`src/rtl/jogo_senha_controle_if.sv`:
```
// Player-facing bus of the code-guessing controller: switch/strobe inputs and
// display-side outputs.
interface jogo_senha_controle_if;
   logic [3:0] entrada;
   logic       confirma;
   logic       reiniciar;
   logic [3:0] digito;
   logic [3:0] estado;
   logic [2:0] acertos;
   logic [1:0] tentativas_restantes;

   modport master (
      output entrada, confirma, reiniciar,
      input  digito, estado, acertos, tentativas_restantes
   );

   modport slave (
      input  entrada, confirma, reiniciar,
      output digito, estado, acertos, tentativas_restantes
   );
endinterface

```
`src/rtl/jogo_senha_controle.sv`:
```
// Two-player code-guessing controller: captures a 4-digit secret, scores 4-digit
// guesses by positional matches and sequences the result codes for the display.
module jogo_senha_controle #(
   parameter int unsigned MAX_TENTATIVAS = 3,
   parameter int unsigned TEMPO_EXIBICAO = 25_000_000
) (
   input logic                  clock,
   input logic                  reset_n,
   jogo_senha_controle_if.slave bus
);

   localparam int unsigned TIMER_W   = $clog2(TEMPO_EXIBICAO);
   localparam logic [TIMER_W-1:0] TIMER_LOAD = TIMER_W'(TEMPO_EXIBICAO - 1);
   localparam logic [1:0]  TENT_INI  = 2'(MAX_TENTATIVAS);
   localparam logic [3:0]  DIG_APAGADO = 4'hF;

   typedef enum logic [3:0] {
      CADASTRO        = 4'b0001,
      PALPITE         = 4'b0010,
      COMPARA         = 4'b0011,
      SUCESSO_TOTAL   = 4'b0110,
      SUCESSO_PARCIAL = 4'b1101,
      FALHA           = 4'b1110
   } estado_t;

   estado_t            state_q, state_d;
   logic [1:0]         indice_q, indice_d;
   logic [3:0][3:0]    secret_q, secret_d;
   logic [3:0][3:0]    guess_q, guess_d;
   logic [3:0]         digito_q, digito_d;
   logic [2:0]         acertos_q, acertos_d;
   logic [1:0]         tent_q, tent_d;
   logic [TIMER_W-1:0] timer_q, timer_d;

   logic       digito_valido;
   logic [2:0] acertos_c;
   logic [1:0] tent_dec;

   // Next-state and datapath update; restart overrides every other event.
   always_comb begin
      state_d   = state_q;
      indice_d  = indice_q;
      secret_d  = secret_q;
      guess_d   = guess_q;
      digito_d  = digito_q;
      acertos_d = acertos_q;
      tent_d    = tent_q;
      timer_d   = timer_q;

      digito_valido = bus.confirma && (bus.entrada <= 4'd9);
      tent_dec      = tent_q - 2'd1;
      acertos_c     = 3'd0;
      for (int i = 0; i < 4; i++) begin
         if (guess_q[i] == secret_q[i]) acertos_c = acertos_c + 3'd1;
      end

      if (bus.reiniciar) begin
         state_d   = CADASTRO;
         indice_d  = 2'd0;
         secret_d  = '0;
         guess_d   = '0;
         digito_d  = DIG_APAGADO;
         acertos_d = 3'd0;
         tent_d    = TENT_INI;
         timer_d   = '0;
      end else begin
         unique case (state_q)
            CADASTRO: begin
               if (digito_valido) begin
                  secret_d[indice_q] = bus.entrada;
                  digito_d           = bus.entrada;
                  indice_d           = indice_q + 2'd1;
                  if (indice_q == 2'd3) begin
                     digito_d = DIG_APAGADO;
                     state_d  = PALPITE;
                  end
               end
            end
            PALPITE: begin
               if (digito_valido) begin
                  guess_d[indice_q] = bus.entrada;
                  digito_d          = bus.entrada;
                  indice_d          = indice_q + 2'd1;
                  if (indice_q == 2'd3) state_d = COMPARA;
               end
            end
            COMPARA: begin
               acertos_d = acertos_c;
               tent_d    = tent_dec;
               if (acertos_c == 3'd4) begin
                  state_d = SUCESSO_TOTAL;
               end else if (tent_dec == 2'd0) begin
                  state_d = FALHA;
               end else begin
                  state_d = (acertos_c != 3'd0) ? SUCESSO_PARCIAL : FALHA;
                  timer_d = TIMER_LOAD;
               end
            end
            SUCESSO_PARCIAL, FALHA: begin
               // FALHA with no attempts left is terminal and simply holds.
               if (!(state_q == FALHA && tent_q == 2'd0)) begin
                  if (timer_q == '0) begin
                     state_d  = PALPITE;
                     indice_d = 2'd0;
                     digito_d = DIG_APAGADO;
                  end else begin
                     timer_d = timer_q - TIMER_W'(1);
                  end
               end
            end
            SUCESSO_TOTAL: begin
               state_d = SUCESSO_TOTAL;
            end
            default: begin
               state_d = CADASTRO;
            end
         endcase
      end
   end

   // State and datapath registers.
   always_ff @(posedge clock or negedge reset_n) begin
      if (!reset_n) begin
         state_q   <= CADASTRO;
         indice_q  <= 2'd0;
         secret_q  <= '0;
         guess_q   <= '0;
         digito_q  <= DIG_APAGADO;
         acertos_q <= 3'd0;
         tent_q    <= TENT_INI;
         timer_q   <= '0;
      end else begin
         state_q   <= state_d;
         indice_q  <= indice_d;
         secret_q  <= secret_d;
         guess_q   <= guess_d;
         digito_q  <= digito_d;
         acertos_q <= acertos_d;
         tent_q    <= tent_d;
         timer_q   <= timer_d;
      end
   end

   assign bus.digito               = digito_q;
   assign bus.estado               = state_q;
   assign bus.acertos              = acertos_q;
   assign bus.tentativas_restantes = tent_q;

endmodule

```
`src/flat_wrapper.sv`:
```
// flat-port wrapper written by rule: the top's interface ports become plain ports
module jogo_senha_controle_flat 
#(
   parameter int unsigned MAX_TENTATIVAS = 3,
   parameter int unsigned TEMPO_EXIBICAO = 25_000_000
)
  (clock, reset_n, bus_entrada, bus_confirma, bus_reiniciar, bus_digito, bus_estado, bus_acertos, bus_tentativas_restantes);
  jogo_senha_controle_if bus_i ();
  input logic clock;
  input logic reset_n;
  input wire logic [$bits(bus_i.entrada)-1:0] bus_entrada;
  input wire logic [$bits(bus_i.confirma)-1:0] bus_confirma;
  input wire logic [$bits(bus_i.reiniciar)-1:0] bus_reiniciar;
  output wire logic [$bits(bus_i.digito)-1:0] bus_digito;
  output wire logic [$bits(bus_i.estado)-1:0] bus_estado;
  output wire logic [$bits(bus_i.acertos)-1:0] bus_acertos;
  output wire logic [$bits(bus_i.tentativas_restantes)-1:0] bus_tentativas_restantes;
  assign bus_i.entrada = bus_entrada;
  assign bus_i.confirma = bus_confirma;
  assign bus_i.reiniciar = bus_reiniciar;
  assign bus_digito = bus_i.digito;
  assign bus_estado = bus_i.estado;
  assign bus_acertos = bus_i.acertos;
  assign bus_tentativas_restantes = bus_i.tentativas_restantes;
  jogo_senha_controle #(.MAX_TENTATIVAS(MAX_TENTATIVAS), .TEMPO_EXIBICAO(TEMPO_EXIBICAO)) u_core (.clock(clock), .reset_n(reset_n), .bus(bus_i));
endmodule
```
`config.mk`:
```
export PLATFORM = ihp-sg13g2
export DESIGN_NAME = jogo_senha_controle_flat
export DESIGN_NICKNAME = d
export VERILOG_FILES = /design/src/rtl/jogo_senha_controle_if.sv /design/src/rtl/jogo_senha_controle.sv /design/src/flat_wrapper.sv
export SDC_FILE = /design/constraint.sdc
export NUM_CORES = 1
export LEC_CHECK = 0
export ABC_AREA = 1
export BUFFER_PORTS_ARGS = -buffer_cell sg13g2_buf_2
export CAP_MARGIN = 15
export CORE_UTILIZATION = 60
export CTS_CLUSTER_DIAMETER = 200
export DETAILED_ROUTE_END_ITERATION = 12
export GPL_TIMING_DRIVEN = 0
export PLACE_DENSITY = 0.81
export REMOVE_ABC_BUFFERS = 1
export SLEW_MARGIN = 40
export SYNTH_ARGS = -nofsm -noshare
export SYNTH_HDL_FRONTEND = slang
export SYNTH_SLANG_ARGS = --single-unit
```
`constraint.sdc`:
```
create_clock -name clock -period 2.1 [get_ports clock]
set_clock_uncertainty 0.15 [all_clocks]
set_input_delay 0.21 -clock clock [delete_from_list [all_inputs] [get_ports clock]]
set_output_delay 0.21 -clock clock [all_outputs]
set_load 0.03 [all_outputs]
```
Yosys cells after proc, flatten, opt, wreduce, memory -nomap -nowiden

Index checks and enable logic that the tools add are counted.

Add/sub/neg operators: 6
Order comparisons: 3
Equal/unequal tests: 22
Muxes and demuxes: 47
Reductions and logical operators: 22

Operators by type and width:

| kind                                                  | count |
|---|---|
| two-way mux 25 bit                                    | 5 |
| two-way mux 16 bit                                    | 6 |
| two-way mux 4 bit                                     | 16 |
| case mux 25 bit (2 select lines)                      | 1 |
| bitwise mux 16 bit                                    | 2 |
| logical NOT 25 bit                                    | 1 |
| subtractor 25 x 1 -> 25 bit, second input constant    | 1 |
| case mux 4 bit (5 select lines)                       | 1 |
| equality test 4 bit                                   | 4 |
| two-way mux 3 bit                                     | 5 |
| inequality test 3 x 2 -> 1 bit, second input constant | 5 |
| two-way mux 2 bit                                     | 7 |
| inequality test 3 bit, second input constant          | 4 |
| case mux 4 bit (3 select lines)                       | 1 |
| AND reduction 5 bit                                   | 2 |
| nonzero test 3 bit                                    | 3 |
| demux 4 bit (select 2 bit)                            | 1 |
| equality test 4 x 2 -> 1 bit, second input constant   | 2 |
| equality test 4 bit, second input constant            | 2 |
| nonzero test 2 bit                                    | 4 |
| adder 3 x 1 -> 3 bit, second input constant           | 2 |
| AND reduction 6 bit                                   | 1 |
| equality test 4 x 1 -> 1 bit, second input constant   | 1 |
| equality test 4 x 3 -> 1 bit, second input constant   | 1 |
| 17 further kinds                                      | 22 |

Register bits after elaboration: 72
Bits of input ports: 8
Output and inout port bits: 13
Logic and storage cells: 114

Logic depth before layout (Yosys ltp)

Gate-level depths: netlist (run 1).

Depth after elaboration: 14
Gate-level depth with buffers: 14
Gate-level depth less buffers: 12

Worst setup path before layout (run 1)

No wires, ideal clock.

Path type: register to register
From: register u_core.timer_q[0]
To: register u_core.timer_q[5]
Library setup time: 0.127 ns
Arrival: 1.397 ns
Required time: 1.823 ns
Setup slack: 0.425 ns
Cell stages (with the launch flop): 14
Path buffers: 2
Period minus slack after synthesis: 1.675 ns
Path through: dfrbpq_1 -> nor2_2 -> nand3_1 -> nor3_2 -> nand4_1 -> nor2_2 -> nand3_1 -> nand2_2 -> nand2_1 -> nand2b_2 -> buf_8 -> buf_8 -> nand2_1 -> o21ai_1

Longest elaborated chain between the ends: 5
Elaborated cells on any way between the ends: 8
Those cells by class: 1 x add/sub; 1 x eq/ne; 4 x mux; 2 x reduce/logical

Ends and longest elaborated chain:

| what                             | RTL line                   | RTL |
|---|---|---|
| from (decl)                      | jogo_senha_controle.sv:33  | `logic [TIMER_W-1:0] timer_q, timer_d;` |
| from (signal assigned)           | jogo_senha_controle.sv:140 | `timer_q <= timer_d;` |
| subtractor 25 x 1 -> 25 bit      | jogo_senha_controle.sv:107 | `timer_d = timer_q - TIMER_W'(1);` |
| two-way mux 25 bit               | jogo_senha_controle.sv:102 | `if (timer_q == '0) begin` |
| two-way mux 25 bit               | jogo_senha_controle.sv:101 | `if (!(state_q == FALHA && tent_q == 2'd0)) begin` |
| case mux 25 bit (2 select lines) | jogo_senha_controle.sv:67  | `unique case (state_q)` |
| two-way mux 25 bit               | jogo_senha_controle.sv:57  | `if (bus.reiniciar) begin` |

Several ways; a longest one is shown, not always the timed one. The select of a mux whose other input is x is not followed.
A chain may end at the register's enable or synchronous reset.

Final worst setup path (run 1)

From: register u_core.state_q[1], in the netlist u_core.bus.estado[1]
To: register u_core.timer_q[3]

Longest elaborated chain between the ends: 4
Elaborated cells on any way between the ends: 13
Those cells by class: 7 x eq/ne; 2 x mux; 4 x reduce/logical

Ends and longest elaborated chain:

| what                                                                       | RTL line                                              | RTL |
|---|---|---|
| from (decl)                                                                | jogo_senha_controle.sv:26                             | `estado_t state_q, state_d;` |
| from (signal assigned)                                                     | jogo_senha_controle.sv:133                            | `state_q <= state_d;` |
| equality test 4 bit (on tied branches)                                     | jogo_senha_controle.sv:67, jogo_senha_controle.sv:101 |  |
| OR reduction 2 bit or logical AND 1 bit (tied branches)                    | jogo_senha_controle.sv:67, jogo_senha_controle.sv:101 |  |
| inequality test 3 bit (no source line), or another cell as far along       | n/a                                                   |  |
| AND reduction 5 bit (no source line) or two-way mux 25 bit (tied branches) | n/a                                                   |  |

Several ways; a longest one is shown, not always the timed one.

==> results of run 1 <==
==> registers in the layout, indices dropped and copies added (netlist names) <==
name / flops
u_core.secret_q: 16
u_core.timer_q: 25
u_core.bus.digito: 4
u_core.indice_q: 2
u_core.bus.tentativas_restantes: 2
u_core.bus.acertos: 3
u_core.bus.estado: 4
u_core.guess_q: 16
==> placed cells by master, fill, tap and decap left out <==
cell	instances
a21o_1	2
a21oi_1	35
a21oi_2	1
a221oi_1	1
and2_1	4
buf_1	34
buf_2	25
buf_4	1
buf_8	16
dfrbpq_1	72
dlygate4sd3_1	5
inv_1	65
mux2_1	2
nand2_1	148
nand2_2	3
nand2b_1	7
nand2b_2	1
nand3_1	9
nand3b_1	1
nand4_1	2
nor2_1	46
nor2_2	4
nor2b_1	2
nor3_1	12
nor3_2	4
nor4_1	2
o21ai_1	62
or2_1	1
or3_1	1
xnor2_1	10
xor2_1	8
==> stage by stage <==
step | TNS (ns) | hold slack (ns) | utilization | std cells | cell area [um^2]
finish | 0 | 0.05408 | 0.6946 | 586 | 8011
global route | -0.004121 | 0.03926 | 0.6946 | 586 | 8011
CTS | 0 | 0.05146 | 0.6910 | 583 | 7969
detailed placement | -1.914 | 0.1328 | 0.6433 | 551 | 7419
global placement | -16.99 | 0.1308 | 0.6219 | 517 | 7172
floorplan | 0 | 0.1187 | - | 497 | 6991
==> worst paths after layout <==
| check | depth (start not counted) | endpoint |
|---|---|---|
| hold reg to reg | 2 | u_core.bus.acertos[2] |
| min in group clock | 2 | u_core.bus.acertos[2] |
| hold / removal | 2 | u_core.secret_q[0] |
| setup / recovery | 12 | u_core.timer_q[3] |
| setup reg to reg | 12 | u_core.timer_q[3] |
| max in group asynchronous | 4 | u_core.guess_q[3] |
==> final cells by class <==
cell class                      instances  area (um^2)  share of cell area
Clock buffer                           17        391.9             0.04892
Clock inverter                          8        43.55            0.005436
Inverter                               57        310.3             0.03873
Multi-Input combinational cell        368         3182              0.3973
Sequential cell                        72         3527              0.4403
Timing Repair Buffer                   64        555.2             0.06931
==> worst max-delay path: stages (launching register included) <==
cell	delay, ns
dfrbpq_1	0.22
nand2_1	0.13
nor2b_1	0.12
nor3_2	0.15
buf_2	0.19
nand2_2	0.11
nor3_2	0.13
nand2b_1	0.12
nand2b_2	0.11
buf_2	0.13
buf_2	0.14
nand2_1	0.06
o21ai_1	0.05
==> where the power goes <==
group	internal, uW	switching (uW)
Combinational	397	721
Sequential	2280	144
Clock	585	371
Total	3260	1240
==> metal layers <==
layer	share of wire	wire length (um)	global-route usage
Metal3	0.47	5817	0.1427
Metal5	0	0	0
Metal4	0.023	287	0
Metal2	0.51	6294	0.2003
==> logic make-up after synthesis <==
family,count (synthesis)
compound gates,101
xor+xnor,18
buf+inv,70
flops,72
mux,2
simple gates,247
==> Yosys cell counts (all sizes together) <==
master	instances	area (um^2)
nor3	16	152.4
dfrbpq	72	3527
nor2	50	373.8
xnor2	10	145.2
nand2	151	1103
a221oi	1	14.52
or2	1	9.072
nand3	9	81.65
inv	57	310.3
a21o	2	25.40
buf	13	196.0
and2	4	36.29
nor2b	2	18.14
mux2	2	36.29
a21oi	36	332.0
xor2	8	116.1
nor4	2	21.77
o21ai	62	562.5
nand2b	8	78.02
or3	1	12.70
nand4	2	21.77
nand3b	1	12.70
==> what timing repair did <==
item / 4_1_cts / 5_1_grt
pin swaps: 2 / 2
endpoints found under the hold margin: 5 / 0
gates resized for setup: 4 / 5
setup buffers: 2 / 3
hold buffers: 5 / 0
endpoints found under the setup margin: 26 / 25
==> key figures, run 1 <==
Detailed routing
  – Final wirelength: 12,400 um
  – DR vias: 3,459
  – Initial DRC Count: 243
  – Final ANT Viol Nets: 0
  – Vias per Instance: 5.903
  – First-pass DRT Iterations: 4
  – Mean routed wirelength per cell: 21.16 um
  – Drc violations: 0

Synthesis
  – Mux share of post-synthesis cell area: 0.005049
  – Synth cell types: 29
  – Synthesized area: 0.007187 mm^2
  – Combinational family with the most area after synthesis: simple AND/OR/NAND/NOR gates
  – Cells after Synth: 510
  – Warnings from Yosys: 1
  – XOR/XNOR Fraction of Synth Area: 0.03635
  – Seq cells post-synth: 72
  – Compound-Gate Fraction of Synth Area: 0.1300
  – Register area share after synthesis: 0.4908
  – Synth Area per Inst: 14.09 um^2
  – Simple-gate area share of the yosys netlist: 0.2674

STA
  – Worst relative slew slack: 0.8818
  – Final setup violation count: 0
  – Worst-Margin Slew: 0.2963 ns
  – Final hold violations: 0
  – Max-fanout violation count: 1
  – Fin. max-slew vios: 0
  – Fmax: 508.3 MHz
  – Setup ws final: 0.1325 ns
  – Final min period: 1.967 ns
  – Final period utilization: 0.9369

GRT
  – First-pass GRT wire length: 20,470 um
  – Total GRT Usage: 0.08408
  – Initial antenna violation count: 0
  – Vias in the first global route: 3,428
  – Largest net degree at the start of global routing: 17
  – GRT overflow: 0

Floorplanning
  – Die area: 0.02086 mm^2
  – Initial Utilization: 0.6232
  – Boundary Pins: 21
  – Row count: 28
  – Chip Width: 144.4 um
  – Core area: 0.01153 mm^2
  – # Taps: 0
  – Die H: 144.4 um

Placement
  – Port bufs: 20
  – Pre-CTS setup slack: -0.2303 ns
  – Final RePlAce weighted congestion: 0.5065
  – Post-DP HPWL: 9350 um

CTS
  – Clock transition at path regs: 0.03 ns
  – CTS H-tree lvls: 4
  – CTS sink count: 72
  – Clock Latency Late Sink: 0.33 ns
  – Root Buffer: buf_4
  – CTS buffer count: 17
  – Clock Path Buffers: 2
  – CTS tree: done

Critical path
  – CP endpoint kind: flip-flop
  – Worst reg2reg path startpoint: u_core.bus.estado[1]
  – CP Launch Type: flip-flop
  – Worst Path Arrival: 2.01 ns
  – Crit path max fanout: 8
  – Setup CP Type: reg -> reg
  – Worst EP required: 2.15 ns
  – FF-to-FF setup slack: 0.13 ns
  – Worst setup path start: u_core.bus.estado[1]

Cells and area
  – Diodes inserted: 0
  – Final #Nets: 588
  – Share of cells above drive strength 1: 0.09386
  – Area delta synth->final: 11.46%
  – FILL cells: 549

Run status
  – Outcome: finished, violations left
  – Failing checks: fanout limit

Power
  – Total Power: 4498 uW
  – Power per Cell Area: 561.5 mW/mm^2
  – Lkg Pwr: 0.2636 uW
  – Max VDD drop: 10.72 mV

Job
  – Max-Cap Viols: 0

Min path
  – Hold Path Class: in -> async
(Power assumes the default switching activity.)
==> inputs of run 2 (changes only) <==
==> constraint.sdc (replaced) <==
create_clock -name clock -period 2.05 [get_ports clock]
set_clock_uncertainty 0.15 [all_clocks]
set_input_delay 0.205 -clock clock [delete_from_list [all_inputs] [get_ports clock]]
set_output_delay 0.205 -clock clock [all_outputs]
set_load 0.03 [all_outputs]
==> key figures, run 2 (synthesis results as in run 1) <==
Critical path
  – CP endpoint kind: flip-flop (unchanged)
  – Worst reg2reg path endpoint: u_core.timer_q[3] (unchanged)
  – Crit path max fanout: 8 (unchanged)
  – Slowest stage cell, crit path: dfrbpq_1 (unchanged)
  – Critical Path Max Stage Delay: 0.22 ns (about the same)
  – FF-to-FF setup slack: 0.14 ns (was 0.13 ns)
  – Worst EP required: 2.10 ns (was 2.15 ns)
  – Worst setup path start: u_core.timer_q[0] (was u_core.bus.estado[1])
  – Reg2reg path depth: 14 (was 12)
  – Worst Path Arrival: 1.96 ns (was 2.01 ns)
  – CP Capture Point: u_core.timer_q[3] (unchanged)
  – Worst-path cell chain: nor2_2 -> nand3_1 -> nor3_2 -> nand4_1 -> buf_2 -> nor2_2 -> nand3_1 -> nand2_2 -> nand2_1 -> nand2b_2 -> buf_4 -> buf_4 -> nand2_1 -> o21ai_1 (was nand2_1 -> nor2b_1 -> nor3_2 -> buf_2 -> nand2_2 -> nor3_2 -> nand2b_1 -> nand2b_2 -> buf_2 -> buf_2 -> nand2_1 -> o21ai_1)
  – Worst reg2reg path startpoint: u_core.timer_q[0] (was u_core.bus.estado[1])
  – CP Launch Type: flip-flop (unchanged)
  – Setup CP Type: reg -> reg (unchanged)

Floorplanning
  – # Taps: 0 (unchanged)
  – Die H: 144.4 um (unchanged)
  – Boundary Pins: 21 (unchanged)
  – Die area: 0.02086 mm^2 (unchanged)
  – Initial Utilization: 0.6232 (unchanged)
  – Core area: 0.01153 mm^2 (unchanged)
  – Chip Width: 144.4 um (unchanged)
  – Row count: 28 (unchanged)

CTS
  – CTS H-tree lvls: 4 (unchanged)
  – Clock transition at path regs: 0.03 ns (about the same)
  – Clock Latency Late Sink: 0.33 ns (about the same)
  – Clock Path Buffers: 2 (unchanged)
  – CTS tree: done (unchanged)
  – CTS sink count: 72 (unchanged)
  – CTS buffer count: 17 (unchanged)
  – Root Buffer: buf_4 (unchanged)

GRT
  – Total GRT Usage: 0.08446 (was 0.08408)
  – Initial antenna violation count: 0 (unchanged)
  – First-pass GRT wire length: 20,560 um (was 20,470 um)
  – GRT overflow: 0 (unchanged)
  – Vias in the first global route: 3,437 (was 3,428)
  – Largest net degree at the start of global routing: 17 (unchanged)

Cells and area
  – Biggest regs: u_core.timer_q: 25 flops, u_core.guess_q: 16 flops, u_core.secret_q: 16 flops (unchanged)
  – Biggest register: u_core.timer_q (unchanged)
  – Diodes inserted: 0 (unchanged)
  – Most frequent cells in the layout: 148 x nand2_1, 72 x dfrbpq_1, 65 x inv_1 (unchanged)
  – Max FFs per register: 25 (unchanged)
  – Commonest non-fill, non-tap cell in the layout: nand2_1 (unchanged)
  – Final Util: 0.6982 (was 0.6946)
  – Area delta synth->final: 12.04% (was 11.46%)
  – Final #Nets: 591 (was 588)
  – Share of cells above drive strength 1: 0.09508 (was 0.09386)

STA
  – Fin. max-slew vios: 0 (unchanged)
  – Final min period: 1.911 ns (was 1.967 ns)
  – Worst relative slew slack: 0.8811 (was 0.8818)
  – Final hold slack: 0.05126 ns (was 0.05408 ns)
  – Max-fanout violation count: 1 (unchanged)
  – Final hold violations: 0 (unchanged)
  – Final setup violation count: 0 (unchanged)
  – Worst-Margin Slew: 0.2981 ns (was 0.2963 ns)
  – Fmax: 523.2 MHz (was 508.3 MHz)
  – Final period utilization: 0.9323 (was 0.9369)

Min path
  – Hold Path Class: in -> async (unchanged)

Placement
  – Port bufs: 20 (unchanged)
  – Post-DP HPWL: 9350 um (unchanged)
  – Final RePlAce weighted congestion: 0.5065 (unchanged)

Detailed routing
  – First-pass DRT Iterations: 4 (unchanged)
  – Drc violations: 0 (unchanged)
  – Mean routed wirelength per cell: 21.14 um (was 21.16 um)
  – Final wirelength: 12,450 um (was 12,400 um)
  – Final ANT Viol Nets: 0 (unchanged)
  – Vias per Instance: 5.891 (was 5.903)
  – Initial DRC Count: 270 (was 243)
  – DR vias: 3,470 (was 3,459)

Run status
  – Outcome: finished, violations left (unchanged)
  – Failing checks: fanout limit (unchanged)

Power
  – Lkg Pwr: 0.2617 uW (was 0.2636 uW)
  – Power per Cell Area: 574.0 mW/mm^2 (was 561.5 mW/mm^2)
  – Max VDD drop: 10.99 mV (was 10.72 mV)

Job
  – Max-Cap Viols: 0 (unchanged)
## run 2: changes by cell type in the layout (fill, tap and decap cells not counted), sizes merged
cell / previous run / this run
buf: 76 / 79
## run 2: critical path, delay by kind of cell (launching register included)
family | cells | cell delay, ns
simple gates | 10 | 1.00
compound gates | 1 | 0.05
flops | 1 | 0.22
buf+inv | 3 | 0.35
## run 2: cell type report
class                      instances  area, um^2
clock inverter                     8       43.55
fill                             548        3480
multi-input combinational        368        3186
inverter                          57       310.3
clock buffer                      17       391.9
sequential                        72        3527
timing repair buffer              67       593.3
## run 2: worst min-delay path by stage
stage | from | end
floorplan | bus_reiniciar | u_core.bus.tentativas_restantes[0]
global placement | u_core.bus.digito[1] | u_core.bus.digito[1]
detailed placement | u_core.bus.acertos[2] | u_core.bus.acertos[2]
CTS | reset_n | u_core.secret_q[0]
global route | reset_n | u_core.secret_q[3]
finish | reset_n | u_core.secret_q[0]
## run 2: repair_timing
action | in CTS | in global routing
resized for setup | 6 | 7
pin swaps | 2 | 4
endpoints found under the setup margin | 28 | 29
hold endpoints to repair | 5 | 0
setup buffers | 2 | 6
hold buffers | 5 | 0
gates cloned | 0 | 0
## run 2: power breakdown
part,internal (uW),total [uW],switching (uW)
registers,2330,2480,149
clock network,599,979,380
logic,418,1160,742
total,3350,4620,1270
## run 2: layer usage
metal / track usage / routed length, um / vias up
Metal1: - / - / 1839
Metal4: 0.0008764 / 432 / 2
Metal2: 0.2031 / 6171 / 1556
Metal3: 0.1412 / 5832 / 73
Metal5: 0 / 16 / -
## run 2: stage by stage
step / instance area, um^2 / setup slack [ns] / cells / TNS [ns] / power (uW)
final: 8052 / 0.1388 / 589 / 0 / 4622
after global routing: 8052 / -0.01115 / 589 / -0.01115 / 4875
after CTS: 7976 / 0.04525 / 583 / 0 / 4613
after detailed placement: 7419 / -0.2803 / 551 / -3.172 / 3614
after global placement: 7172 / -0.6005 / 517 / -18.74 / 3522
after floorplan: 6991 / 0.03410 / 497 / 0 / 3262
==> inputs of run 3 (changes only) <==
--- a/config.mk
+++ b/config.mk
@@ -8,6 +8,7 @@
 export ABC_AREA = 1
 export BUFFER_PORTS_ARGS = -buffer_cell sg13g2_buf_2
 export CAP_MARGIN = 15
+export CORE_MARGIN = 30
 export CORE_UTILIZATION = 60
 export CTS_CLUSTER_DIAMETER = 200
 export DETAILED_ROUTE_END_ITERATION = 12
==> key figures, run 3 (synthesis results as in run 1) <==
Run status
  – Outcome: finished, violations left (unchanged)
  – Failing checks: fanout limit (unchanged)

STA
  – Final hold violations: 0 (unchanged)
  – Setup repair after global routing missed its margin: no
  – Fin. max-slew vios: 0 (unchanged)
  – Final min period: 1.886 ns (was 1.911 ns)
  – Final period utilization: 0.9200 (was 0.9323)
  – Worst relative slew slack: 0.8689 (was 0.8811)
  – Setup TNS: 0 ns (unchanged)
  – Worst-Margin Slew: 0.3287 ns (was 0.2981 ns)
  – Fmax: 530.2 MHz (was 523.2 MHz)
  – Final setup violation count: 0 (unchanged)
  – Final hold slack: 0.04329 ns (was 0.05126 ns)
  – Max-fanout violation count: 1 (unchanged)

Cells and area
  – Final #Nets: 591 (unchanged)
  – FILL cells: 573 (was 548)
  – Biggest register: u_core.timer_q (unchanged)
  – Biggest regs: u_core.timer_q: 25 flops, u_core.guess_q: 16 flops, u_core.secret_q: 16 flops (unchanged)
  – Design area: 0.008040 mm^2 (was 0.008052 mm^2)
  – Share of cells above drive strength 1: 0.09508 (unchanged)
  – Most frequent cells in the layout: 149 x nand2_1, 72 x dfrbpq_1, 65 x inv_1 (was 148 x nand2_1, 72 x dfrbpq_1, 65 x inv_1)
  – Max FFs per register: 25 (unchanged)
  – Layout Cells excl Fill: 589 (unchanged)
  – Commonest non-fill, non-tap cell in the layout: nand2_1 (unchanged)
  – Diodes inserted: 0 (unchanged)
  – Area delta synth->final: 11.87% (was 12.04%)

Power
  – Lkg Pwr: 0.2579 uW (was 0.2617 uW)
  – Max VDD drop: 14.82 mV (was 10.99 mV)
  – Power per Cell Area: 576.9 mW/mm^2 (was 574.0 mW/mm^2)

Critical path
  – CP Launch Type: flip-flop (unchanged)
  – Worst Path Arrival: 1.93 ns (was 1.96 ns)
  – Worst setup path start: u_core.timer_q[0] (unchanged)
  – Setup CP Type: reg -> reg (unchanged)
  – Worst EP required: 2.10 ns (about the same)
  – Crit path max fanout: 8 (unchanged)
  – Reg2reg path depth: 12 (was 14)
  – CP endpoint kind: flip-flop (unchanged)
  – Worst reg2reg path startpoint: u_core.timer_q[0] (unchanged)

Floorplanning
  – Row count: 28 (unchanged)
  – Initial Utilization: 0.6232 (unchanged)
  – Chip Width: 169.4 um (was 144.4 um)
  – Die area: 0.02871 mm^2 (was 0.02086 mm^2)
  – Core area: 0.01153 mm^2 (unchanged)
  – Die H: 169.4 um (was 144.4 um)
  – # Taps: 0 (unchanged)
  – Boundary Pins: 21 (unchanged)

Detailed routing
  – WL Metal2: 6244 um (was 6171 um)
  – DR vias: 3,524 (was 3,470)
  – Final wirelength: 12,910 um (was 12,450 um)
  – Vias per Instance: 5.983 (was 5.891)
  – Final ANT Viol Nets: 0 (unchanged)
  – Routed wl Metal3: 5905 um (was 5832 um)
  – Mean routed wirelength per cell: 21.91 um (was 21.14 um)
  – First-pass DRT Iterations: 5 (was 4)
  – Highest metal used: Metal5 (unchanged)
  – Metal4 wire length: 732 um (was 432 um)
  – Drc violations: 0 (unchanged)
  – Initial DRC Count: 186 (was 270)

Job
  – Max-Cap Viols: 0 (unchanged)

GRT
  – Initial antenna violation count: 0 (unchanged)
  – Vias in the first global route: 3,579 (was 3,437)
  – Largest net degree at the start of global routing: 17 (unchanged)
  – Total GRT Usage: 0.06296 (was 0.08446)
  – First-pass GRT wire length: 20,980 um (was 20,560 um)
  – GRT overflow: 0 (unchanged)

CTS
  – Clock Latency Late Sink: 0.34 ns (was 0.33 ns)
  – CTS sink count: 72 (unchanged)
  – CTS buffer count: 17 (unchanged)
  – Root Buffer: buf_4 (unchanged)
  – Clock Path Buffers: 2 (unchanged)
  – Clock transition at path regs: 0.03 ns (about the same)
  – CTS tree: done (unchanged)
  – CTS H-tree lvls: 4 (unchanged)

Placement
  – DP Area: 0.007412 mm^2 (was 0.007419 mm^2)
  – Final RePlAce weighted congestion: 0.5265 (was 0.5065)
  – Post-DP HPWL: 9573 um (was 9350 um)
  – Cell Count Post-Placement: 550 (was 551)
  – Port bufs: 20 (unchanged)

Min path
  – Hold Path Class: in -> async (unchanged)
run 3: cell types whose count changed in the layout (fill, tap and decap cells not counted), sizes merged:
cell / delta
dlygate4sd3: -1
buf: +1
run 3: critical path, stage by stage, from the launching register on:
cell and delay, ns:
dfrbpq_1 0.22, nor2_2 0.09, nand3_1 0.15, nor3_2 0.15, nand4_1 0.12, buf_2 0.11
nor2_2 0.09, nand3_1 0.14, nand2_2 0.07, a21oi_2 0.07, buf_2 0.13, buf_1 0.13
o21ai_1 0.12
run 3: power by group:
| part | internal [uW] | switching (uW) |
|---|---|---|
| clock network | 599 | 377 |
| registers | 2330 | 145 |
| logic | 422 | 759 |
| total | 3360 | 1280 |
run 3: worst paths after layout:
check,slack [ns],endpoint
worst min-delay path,0.04,u_core.timer_q[24]
min in group clock,0.08,u_core.bus.tentativas_restantes[0]
worst min register to register,0.14,u_core.bus.acertos[2]
worst max-delay path,0.16,u_core.timer_q[17]
worst max register to register,0.16,u_core.timer_q[17]
max in group asynchronous,1.35,u_core.bus.digito[0]
run 3: per-stage QoR:
| stage | power, uW | utilization | setup slack (ns) |
|---|---|---|---|
| detailed placement | 3621 | 0.6427 | -0.2336 |
| global placement | 3528 | 0.6219 | -0.6137 |
| CTS | 4623 | 0.6902 | 0.02979 |
| global route | 4869 | 0.6971 | 0.006215 |
| floorplan | 3262 | - | 0.03410 |
| finish | 4638 | 0.6971 | 0.1641 |
run 3: area by class of cell:
class                           count  area (um^2)  share of cell area
Clock buffer                       17        391.9             0.04875
Clock inverter                      8        43.55            0.005416
Inverter                           57        310.3             0.03859
Multi-Input combinational cell    368         3179              0.3954
Sequential cell                    72         3527              0.4387
Timing Repair Buffer               67        587.9             0.07312
run 3: metal layers:
layer   track usage  up-vias
Metal1            -     1831
Metal2       0.1494     1552
Metal3       0.1058      137
Metal4     0.001096        4
Metal5            0        -
run 3: repair_timing:
action / CTS / global route
gates resized for setup: 5 / 8
pin swaps: 2 / 4
hold buffers: 4 / 0
setup buffers: 3 / 7
setup endpoints to repair: 27 / 26
hold endpoints to repair: 4 / 0
